===== src/rtl/interrupt_sequencer.sv =====
// interrupt_sequencer: 65C02 reset/NMI/BRK/IRQ entry sequencer.
// Synchronises NMIB/IRQB, latches NMI edges, arbitrates at instruction
// boundaries and steps the datapath through the 7-cycle entry sequence
// (two internal cycles, PCH/PCL/P pushes, two vector reads). Owns VPB.
// Optional feature macro: INT_SEQ_WAI_EN adds the WAI halt state with
// wake-up on interrupt; without it wai is ignored and waiting/wake stay 0.
module interrupt_sequencer #(
    parameter logic [15:0] NMI_VEC = 16'hFFFA,
    parameter logic [15:0] RST_VEC = 16'hFFFC,
    parameter logic [15:0] IRQ_VEC = 16'hFFFE
) (
    input  logic        PHI2,
    input  logic        RES,
    input  logic        NMIB,
    input  logic        IRQB,
    input  logic        RDY,
    input  logic        i_flag,
    input  logic        inst_done,
    input  logic        brk,
    input  logic        wai,
    output logic        busy,
    output logic        stack_op,
    output logic        stack_wr,
    output logic [1:0]  push_sel,
    output logic        b_out,
    output logic        vec_rd,
    output logic [15:0] vec_addr,
    output logic        VPB,
    output logic        set_i,
    output logic        clr_d,
    output logic        waiting,
    output logic        wake
);

    typedef enum logic [3:0] {
        S_RST_HOLD = 4'd0,
        S_IDLE     = 4'd1,
        S_INT1     = 4'd2,
        S_INT2     = 4'd3,
        S_PUSH_H   = 4'd4,
        S_PUSH_L   = 4'd5,
        S_PUSH_P   = 4'd6,
        S_VEC_L    = 4'd7,
        S_VEC_H    = 4'd8
`ifdef INT_SEQ_WAI_EN
        ,
        S_WAIT     = 4'd9
`endif
    } state_t;

    typedef enum logic [1:0] {
        K_RESET = 2'd0,
        K_NMI   = 2'd1,
        K_BRK   = 2'd2,
        K_IRQ   = 2'd3
    } kind_t;

    state_t state;
    state_t next_state;
    kind_t  kind;
    kind_t  next_kind;

    logic nmi_s1;
    logic nmi_s2;
    logic nmi_s3;
    logic irq_s1;
    logic irq_s2;
    logic nmi_fall;
    logic nmi_pend;
    logic rst_pend;
    logic irq_req;
    logic nmi_clr;
    logic rst_clr;

    logic        busy_c;
    logic        stack_op_c;
    logic        stack_wr_c;
    logic [1:0]  push_sel_c;
    logic        b_out_c;
    logic        vec_rd_c;
    logic [15:0] vec_addr_c;
    logic        vpb_c;
    logic        set_i_c;
    logic        clr_d_c;
    logic        waiting_c;
    logic        wake_c;
    logic [15:0] vec_base_c;

    // Two-flop synchronisers plus one extra NMI stage for falling-edge detect
    always_ff @(posedge PHI2) begin
        if (RES) begin
            nmi_s1 <= 1'b1;
            nmi_s2 <= 1'b1;
            nmi_s3 <= 1'b1;
            irq_s1 <= 1'b1;
            irq_s2 <= 1'b1;
        end else begin
            nmi_s1 <= NMIB;
            nmi_s2 <= nmi_s1;
            nmi_s3 <= nmi_s2;
            irq_s1 <= IRQB;
            irq_s2 <= irq_s1;
        end
    end

    assign nmi_fall = nmi_s3 & ~nmi_s2;
    assign irq_req  = ~irq_s2 & ~i_flag;

    // Pending flags drop as the matching sequence enters its vector fetch
    assign nmi_clr = RDY & (state == S_PUSH_P) & (kind == K_NMI);
    assign rst_clr = RDY & (state == S_PUSH_P) & (kind == K_RESET);

    // Pending-request latches; a fresh NMI edge wins over a same-cycle clear
    always_ff @(posedge PHI2) begin
        if (RES) begin
            nmi_pend <= 1'b0;
            rst_pend <= 1'b1;
        end else begin
            if (nmi_fall) begin
                nmi_pend <= 1'b1;
            end else if (nmi_clr) begin
                nmi_pend <= 1'b0;
            end
            if (rst_clr) begin
                rst_pend <= 1'b0;
            end
        end
    end

    // State and kind registers; RDY low freezes the sequence
    always_ff @(posedge PHI2) begin
        if (RES) begin
            state <= S_RST_HOLD;
            kind  <= K_RESET;
        end else if (RDY) begin
            state <= next_state;
            kind  <= next_kind;
        end
    end

    // Next-state and arbitration: NMI > BRK > IRQ at instruction boundaries
    always_comb begin
        next_state = state;
        next_kind  = kind;
        case (state)
            S_RST_HOLD: begin
                if (rst_pend) begin
                    next_state = S_INT1;
                    next_kind  = K_RESET;
                end else begin
                    next_state = S_IDLE;
                end
            end
            S_IDLE: begin
                if (inst_done) begin
                    if (nmi_pend) begin
                        next_state = S_INT1;
                        next_kind  = K_NMI;
                    end else if (brk) begin
                        next_state = S_INT1;
                        next_kind  = K_BRK;
                    end else if (irq_req) begin
                        next_state = S_INT1;
                        next_kind  = K_IRQ;
                    end
`ifdef INT_SEQ_WAI_EN
                    else if (wai) begin
                        next_state = S_WAIT;
                    end
`endif
                end
            end
            S_INT1:   next_state = S_INT2;
            S_INT2:   next_state = S_PUSH_H;
            S_PUSH_H: next_state = S_PUSH_L;
            S_PUSH_L: next_state = S_PUSH_P;
            S_PUSH_P: next_state = S_VEC_L;
            S_VEC_L:  next_state = S_VEC_H;
            S_VEC_H:  next_state = S_IDLE;
`ifdef INT_SEQ_WAI_EN
            S_WAIT: begin
                if (nmi_pend) begin
                    next_state = S_INT1;
                    next_kind  = K_NMI;
                end else if (~irq_s2) begin
                    if (~i_flag) begin
                        next_state = S_INT1;
                        next_kind  = K_IRQ;
                    end else begin
                        next_state = S_IDLE;
                    end
                end
            end
`endif
            default:  next_state = S_IDLE;
        endcase
    end

    // Vector base for the sequence kind; BRK shares the IRQ vector
    always_comb begin
        vec_base_c = IRQ_VEC;
        case (next_kind)
            K_RESET: vec_base_c = RST_VEC;
            K_NMI:   vec_base_c = NMI_VEC;
            default: vec_base_c = IRQ_VEC;
        endcase
    end

    // Output decode from the state being entered, so outputs align with state
    always_comb begin
        busy_c     = 1'b0;
        stack_op_c = 1'b0;
        stack_wr_c = 1'b0;
        push_sel_c = 2'd0;
        b_out_c    = 1'b0;
        vec_rd_c   = 1'b0;
        vec_addr_c = 16'h0000;
        vpb_c      = 1'b1;
        set_i_c    = 1'b0;
        clr_d_c    = 1'b0;
        waiting_c  = 1'b0;
        wake_c     = 1'b0;
        case (next_state)
            S_RST_HOLD, S_INT1, S_INT2: begin
                busy_c = 1'b1;
            end
            S_PUSH_H, S_PUSH_L, S_PUSH_P: begin
                busy_c     = 1'b1;
                stack_op_c = 1'b1;
                // Reset performs dummy stack reads instead of pushes
                stack_wr_c = (next_kind != K_RESET);
                if (next_state == S_PUSH_L) begin
                    push_sel_c = 2'd1;
                end else if (next_state == S_PUSH_P) begin
                    push_sel_c = 2'd2;
                    // B bit is only meaningful alongside the P push
                    b_out_c    = (next_kind == K_BRK);
                end
            end
            S_VEC_L: begin
                busy_c     = 1'b1;
                vec_rd_c   = 1'b1;
                vpb_c      = 1'b0;
                vec_addr_c = vec_base_c;
            end
            S_VEC_H: begin
                busy_c     = 1'b1;
                vec_rd_c   = 1'b1;
                vpb_c      = 1'b0;
                vec_addr_c = vec_base_c + 16'd1;
                set_i_c    = 1'b1;
                clr_d_c    = 1'b1;
            end
`ifdef INT_SEQ_WAI_EN
            S_WAIT: begin
                waiting_c = 1'b1;
            end
            S_IDLE: begin
                // Masked IRQ ends WAI without vectoring
                wake_c = (state == S_WAIT);
            end
`endif
            default: begin
                busy_c = 1'b0;
            end
        endcase
    end

`ifndef INT_SEQ_WAI_EN
    logic unused_wai;
    assign unused_wai = wai;
`endif

    // Output registers; RDY low holds every output, stretching pulses
    always_ff @(posedge PHI2) begin
        if (RES) begin
            busy     <= 1'b0;
            stack_op <= 1'b0;
            stack_wr <= 1'b0;
            push_sel <= 2'd0;
            b_out    <= 1'b0;
            vec_rd   <= 1'b0;
            vec_addr <= 16'h0000;
            VPB      <= 1'b1;
            set_i    <= 1'b0;
            clr_d    <= 1'b0;
            waiting  <= 1'b0;
            wake     <= 1'b0;
        end else if (RDY) begin
            busy     <= busy_c;
            stack_op <= stack_op_c;
            stack_wr <= stack_wr_c;
            push_sel <= push_sel_c;
            b_out    <= b_out_c;
            vec_rd   <= vec_rd_c;
            vec_addr <= vec_addr_c;
            VPB      <= vpb_c;
            set_i    <= set_i_c;
            clr_d    <= clr_d_c;
            waiting  <= waiting_c;
            wake     <= wake_c;
        end
    end

endmodule


===== config.mk =====
export PLATFORM = ihp-sg13g2
export DESIGN_NAME = interrupt_sequencer
export DESIGN_NICKNAME = d
export VERILOG_FILES = /design/src/rtl/interrupt_sequencer.sv
export SDC_FILE = /design/constraint.sdc
export NUM_CORES = 1
export LEC_CHECK = 0
export ABC_AREA = 1
export BUFFER_PORTS_ARGS = -buffer_cell sg13g2_buf_4
export CAP_MARGIN = 20
export CELL_PAD_IN_SITES_DETAIL_PLACEMENT = 1
export CELL_PAD_IN_SITES_GLOBAL_PLACEMENT = 1
export CORE_ASPECT_RATIO = 1.4
export CORE_MARGIN = 25
export CORE_UTILIZATION = 39
export CTS_CLUSTER_SIZE = 8
export DETAILED_ROUTE_END_ITERATION = 16
export HOLD_SLACK_MARGIN = 0.06
export PLACE_DENSITY_LB_ADDON = 0.1
export SETUP_SLACK_MARGIN = 0.15
export SLEW_MARGIN = 30
export SYNTH_ARGS = -nofsm -noshare
export SYNTH_HDL_FRONTEND = slang
export SYNTH_SLANG_ARGS = --single-unit

===== constraint.sdc =====
create_clock -name PHI2 -period 1 [get_ports PHI2]
set_input_delay 0.2 -clock PHI2 [delete_from_list [all_inputs] [get_ports PHI2]]
set_output_delay 0.2 -clock PHI2 [all_outputs]
set_load 0.03 [all_outputs]

==> run metrics, run 1 <==
initial antenna violation count 0; clock skew 4.55 ps; WL final ~5900 um; routed len/inst roughly 25 um; P_leak around 0.13 uW; Final setup viols 14; fin crit share 1.09; core box area around 5500 um^2; mapped cell area around 2200 um^2; dpl ws -113 ps; R2R depth 11; largest net degree at the start of global routing 9; CP arrival 1150 ps; run status finished, violations left; Routed Antenna Nets 0; fmax between 900 and 1000 MHz; Hold WS 165 ps; Syn Inst Count approximately 150; Finished Core Util 0.591; Yosys cell types 24; DR WL Metal4 approximately 120 um; reg2reg setup slack -90 ps; hold path startpoint RES; Power per Cell Area about 580 nW/um^2; share of cells above drive strength 1 0.356; worst hold stages 2; count of state elements after synthesis 23; H-tree depth 2; post-DP HPWL 4290 um; router iterations before antenna repair 4; failing checks setup timing; area of the multi-input gates between 800 and 900 um^2; register area share after synthesis 0.512; Final Slew Violations 0; setup tns final -769 ps; Die Span X ~110 um; Total Nets Final around 240; die area between 15000 and 20000 um^2; HP Class primary input to register; Max Root-Sink Buffers 2; TritonCTS clock tree built; GR Overflow Total 0; Hold Vio Cnt, Final 0; RSZ-0062 raised after global routing yes; reg-to-reg endpoint stack_wr; I/O Buffers 33; Total GRT Usage 0.0517; Clock Sinks 23; YS warnings 1; crit path kind register to register; crit path launch type register; floorplan row count 23; ant diodes 0; I/O pin count 37; element type at the critical path end register; CP required 1060 ps; ys flop type dfrbpq_1; Clock transition at path regs ~50 ps; TAP cells 0; worst vdd rail ir drop ~3.6 mV; Clock Tree Root buf_4; first-pass GRT wire length approximately 8900 um; initial DRC count 98; Area after DPL between 2000 and 3000 um^2; Final min period 1090 ps; die height around 140 um; area delta synth->final 46.9%; hold-fix buffers at CTS 0; actual slew at the worst max-slew pin ~220 ps; Metal3 WL 2210 um; max_cap viols 0; average size of a mapped cell 14.3 um^2; r2r startpoint state[2]; Rel. slew slack 0.912; Via density 5.20; Initial Util 0.402; vias in the first global route about 1200; Metal2 wire length approximately 3600 um; CP Max Fanout 3; Final Cell Area around 3200 um^2; Fill cells 408; CTS buffer count 5; hold endpoint state[1]; Final WS setup -91.1 ps; GPL Wtd Cong about 0.57; FF/Latch Area about 1100 um^2; max-fanout violation count 0; vias 1227; drc violations 0; Worst-Skew Late Latency roughly 190 ps
## layout make-up
| cell class | instances | area share |
|---|---|---|
| sequential | 23 | 0.351 |
| timing repair buffer | 72 | 0.254 |
| inverter | 20 | 0.0410 |
| clock inverter | 1 | 0.00169 |
| tie | 25 | 0.0562 |
| multi-input combinational | 88 | 0.269 |
| clock buffer | 7 | 0.0270 |
## timing repair
item                                    4_1_cts  5_1_grt
endpoints found under the setup margin       28       35
setup buffers                                10       10
pin swaps                                    13       14
endpoints found under the hold margin         0        0
resized for setup                            21       15
## cell usage after synthesis (2+ instances only)
cell      number  area [um^2]
a21oi_1       16          145
a22oi_1        2         21.7
buf_1         20          145
dfrbpq_1      23         1130
inv_1         16         87.1
inv_2          2         14.5
inv_4          2         21.8
nand2_1       24          174
nand2b_1       5         45.4
nand3_1        6         54.4
nor2_1        12         87.1
nor2_2         3         32.7
nor3_1         6         54.4
o21ai_1        7         63.5
## registers in the layout, summed over array words and instances, names as in the netlist, 2 cells and up
| register | cells |
|---|---|
| state | 3 |
| kind | 2 |
| push_sel | 2 |
| vec_addr | 4 |
## through the flow
stage	instances	total power [uW]
final	236	1870
after global routing	236	1950
after CTS	226	1860
after detailed placement	208	1430
after global placement	208	1420
after floorplan	177	1360
## routing by layer
metal   vias up  global-route usage  share of wire
Metal1      634                   -              -
Metal2      569               0.144           0.61
Metal3       24              0.0696           0.37
Metal4        0             0.00148          0.020
Metal5        -                   0              0
## worst max-delay path, cell delays in order, from the launching register on
cell and delay (ps):
dfrbpq_2 210, buf_8 80, inv_4 20, nor2_2 70, inv_2 60, buf_1 80
nor2_2 70, buf_2 90, nor2_2 30, nor2_2 100, nand2_1 80, a21oi_1 60
## worst max path at each step
stage                 from           to  slack (ps)
6_report          state[2]     stack_wr         -90
5_1_grt           state[2]        b_out        -170
4_1_cts        vec_addr[0]        b_out         -10
3_5_place_dp      state[2]  vec_addr[2]        -110
3_3_place_gp      state[2]  vec_addr[1]         -20
2_1_floorplan  vec_addr[0]     nmi_pend          10
## cell usage in the layout (no fill, tap or decap), types with 5 or more instances in the layout
master,netlist,final
buf_1,20,32
buf_2,0,6
nand2b_1,5,5
nand2_1,24,19
o21ai_1,7,7
dfrbpq_1,23,19
inv_1,16,14
buf_4,0,38
nand3_1,6,6
nor2_1,12,5
a21oi_2,0,8
tiehi,1,23
nor2_2,3,10
a21oi_1,16,8
nand2_2,0,5
## kinds of logic (layout without fill, tap and decap cells)
family                 count (synthesis)  after routing  share of synthesized area
AND/OR/NAND/NOR                       61             61                      0.231
other                                  2             25                    0.00660
flip-flops                            23             23                      0.512
AO/OA/AOI/OAI                         27             27                      0.117
buffers and inverters                 41            100                      0.133
## power breakdown
group	switching [uW]	internal, uW	total (uW)
sequential	14.3	1240	1260
clock	206	210	416
combinational	123	75.7	199
total	344	1530	1870
No activity file was read; power rests on OpenSTA's default activity.
==> run 2, diff against run 1 <==
--- a/config.mk
+++ b/config.mk
@@ -10,7 +10,6 @@
 export CAP_MARGIN = 20
 export CELL_PAD_IN_SITES_DETAIL_PLACEMENT = 1
 export CELL_PAD_IN_SITES_GLOBAL_PLACEMENT = 1
-export CORE_ASPECT_RATIO = 1.4
 export CORE_MARGIN = 25
 export CORE_UTILIZATION = 39
 export CTS_CLUSTER_SIZE = 8
==> run 2 against run 1 <==
  * Hold slack worse by 5.6 ps
  * Core utilization up 4.0 points
  * Clock power down 6.7%
  * Largest cell class unchanged
  * Flip-flop and latch count unchanged
  * Critical path type unchanged
  * The run still ends with setup timing unresolved
  * Sequential share of layout area down 1.5 points
  * Critical endpoint is now vec_addr[1]
  * Sequential power about the same
  * Fmax up 2.8%
==> run metrics, run 2 (same netlist as run 1, synthesis figures left out) <==
run status finished, violations left (unchanged); failing checks setup timing (unchanged); hold-fix buffers at CTS 0 (unchanged); worst hold stages 2 (unchanged); initial antenna violation count 0 (unchanged); share of cells above drive strength 1 0.389 (was 0.356); max_cap viols 0 (unchanged); hold path startpoint RES (unchanged); Routed Antenna Nets 0 (unchanged); most frequent cells in the layout buf_4 (38), buf_1 (37), tiehi (23) (was buf_4 (38), buf_1 (32), tiehi (23)); Metal3 WL 2590 um (was 2210 um); TritonCTS clock tree built (unchanged); GPL Wtd Cong 0.594 (was 0.575); vias 1300 (was 1227); Hold WS 160 ps (was 165 ps); die height 125 um (was 139 um); CP required 1060 ps (about the same); most common cell after layout, fill and taps aside buf_4 (unchanged); dpl ws -75.2 ps (was -113 ps); floorplan row count 19 (was 23); H-tree depth 2 (unchanged); Crit-path slowest cell dfrbpq_2 (unchanged); CTS buffer count 5 (unchanged); router iterations before antenna repair 4 (unchanged); critical path, cell by cell nor2_2, nand3_1, buf_1, a21o_1, nand3_1, nand2_1, a21oi_2 (was buf_8, inv_4, nor2_2, inv_2, buf_1, nor2_2, buf_2, nor2_2, nor2_2, nand2_1, a21oi_1); R2R depth 7 (was 11); drc violations 0 (unchanged); Final Instance Count excl. Fillers 247 (was 236); Clock Tree Root buf_4 (unchanged); Total GRT Usage 0.0502 (was 0.0517); vias in the first global route 1276 (was 1247); DR WL Metal4 168 um (was 115 um); Most flops, register vec_addr (unchanged); WL final 6320 um (was 5890 um); Final WS setup -61.3 ps (was -91.1 ps); Placed Cells 214 (was 208); initial DRC count 105 (was 98); largest net degree at the start of global routing 9 (unchanged); max-fanout violation count 0 (unchanged); core box area 5340 um^2 (was 5470 um^2); actual slew at the worst max-slew pin 262 ps (was 221 ps); Max Root-Sink Buffers 2 (unchanged); Top Registers vec_addr: 4 flops, state: 3 flops (unchanged); hold endpoint push_sel[0] (was state[1]); first-pass GRT wire length 8760 um (was 8860 um); TAP cells 0 (unchanged); element type at the critical path end register (unchanged); Power per Cell Area 550 nW/um^2 (was 580 nW/um^2); Die Span X 125 um (was 113 um); Initial Util 0.412 (was 0.402); Clock transition at path regs 50 ps (about the same); fin crit share 1.06 (was 1.09); post-DP HPWL 4220 um (was 4290 um); die area 15600 um^2 (was 15800 um^2); crit path launch type register (unchanged); P_leak 0.120 uW (was 0.133 uW); reg2reg setup slack -60 ps (was -90 ps); Clock Sinks 23 (unchanged); Final Cell Area 3370 um^2 (was 3230 um^2); CP Max Fanout 4 (was 3); RSZ-0062 raised after global routing yes (unchanged); Final min period 1060 ps (was 1090 ps); Hold Vio Cnt, Final 0 (unchanged); Most common cell on crit path nand3_1 (was nor2_2); Total Nets Final 257 (was 244); Worst path max stage delay 200 ps (was 210 ps); CP arrival 1120 ps (was 1150 ps); fmax 942 MHz (was 916 MHz); Final setup viols 18 (was 14); routed len/inst 25.6 um (was 25.0 um); r2r startpoint vec_addr[0] (was state[2]); I/O Buffers 33 (unchanged); max reg flops 4 (unchanged); clock skew 3.95 ps (was 4.55 ps); ant diodes 0 (unchanged); worst vdd rail ir drop 9.10 mV (was 3.61 mV); Metal2 wire length 3560 um (was 3570 um); I/O pin count 37 (unchanged); top layer in use Metal4 (unchanged); Worst-Skew Late Latency 190 ps (about the same); GR Overflow Total 0 (unchanged); HP Class primary input to register (unchanged); Rel. slew slack 0.896 (was 0.912); setup tns final -445 ps (was -769 ps); Area after DPL 2860 um^2 (was 2820 um^2); area delta synth->final 53.4% (was 46.9%); Final Slew Violations 0 (unchanged); crit path kind register to register (unchanged); reg-to-reg endpoint vec_addr[1] (was stack_wr); Via density 5.26 (was 5.20)
[run 2: changes by cell type in the layout (fill, tap and decap cells not counted), moves of 2 or more]
| cell | delta |
|---|---|
| buf_2 | +4 |
| inv_1 | -2 |
| a21oi_1 | -5 |
| nor2_2 | -2 |
| nor2_1 | +2 |
| a21oi_2 | +5 |
| inv_2 | +3 |
| buf_1 | +5 |
| buf_8 | +2 |
[run 2: layout make-up]
class | instances | area [um^2]
timing repair buffer | 85 | 956
sequential | 23 | 1130
multi-input combinational | 88 | 891
fill | 377 | 1970
tie | 25 | 181
inverter | 20 | 132
clock buffer | 5 | 72.6
clock inverter | 1 | 5.44
[run 2: through the flow]
stage | utilization | power, uW
global placement | 0.536 | 1420
finish | 0.631 | 1860
detailed placement | 0.536 | 1430
floorplan | - | 1360
CTS | 0.598 | 1830
global route | 0.631 | 1930
[run 2: what timing repair did]
item / 4_1_cts / 5_1_grt
endpoints found under the setup margin: 33 / 35
setup buffers: 17 / 10
endpoints found under the hold margin: 0 / 0
pin swaps: 17 / 20
resized for setup: 27 / 24
[run 2: worst max-delay path, delay by kind of cell, from the launching register on]
family	cells	cell delay, ps
DFF	1	200
and+or+nand+nor	4	410
buffers and inverters	1	110
AOI/OAI and AO/OA	2	210
[run 2: power breakdown]
| part | switching, uW | internal, uW |
|---|---|---|
| Combinational | 128 | 81.6 |
| Clock | 201 | 187 |
| Sequential | 12.8 | 1240 |
| Total | 342 | 1510 |
[run 2: per-layer routing]
metal	up-vias	GRT usage
Metal1	659	-
Metal2	602	0.128
Metal3	39	0.0786
Metal4	0	0
Metal5	-	0
[run 2: how the worst max path moves through the flow]
stage / from / slack, ps / to
CTS: state[2] / -20 / vec_addr[1]
floorplan: vec_addr[0] / 10 / nmi_pend
detailed placement: state[2] / -80 / state[1]
global route: vec_addr[0] / -140 / state[1]
global placement: state[2] / -10 / vec_addr[1]
finish: vec_addr[0] / -60 / vec_addr[1]
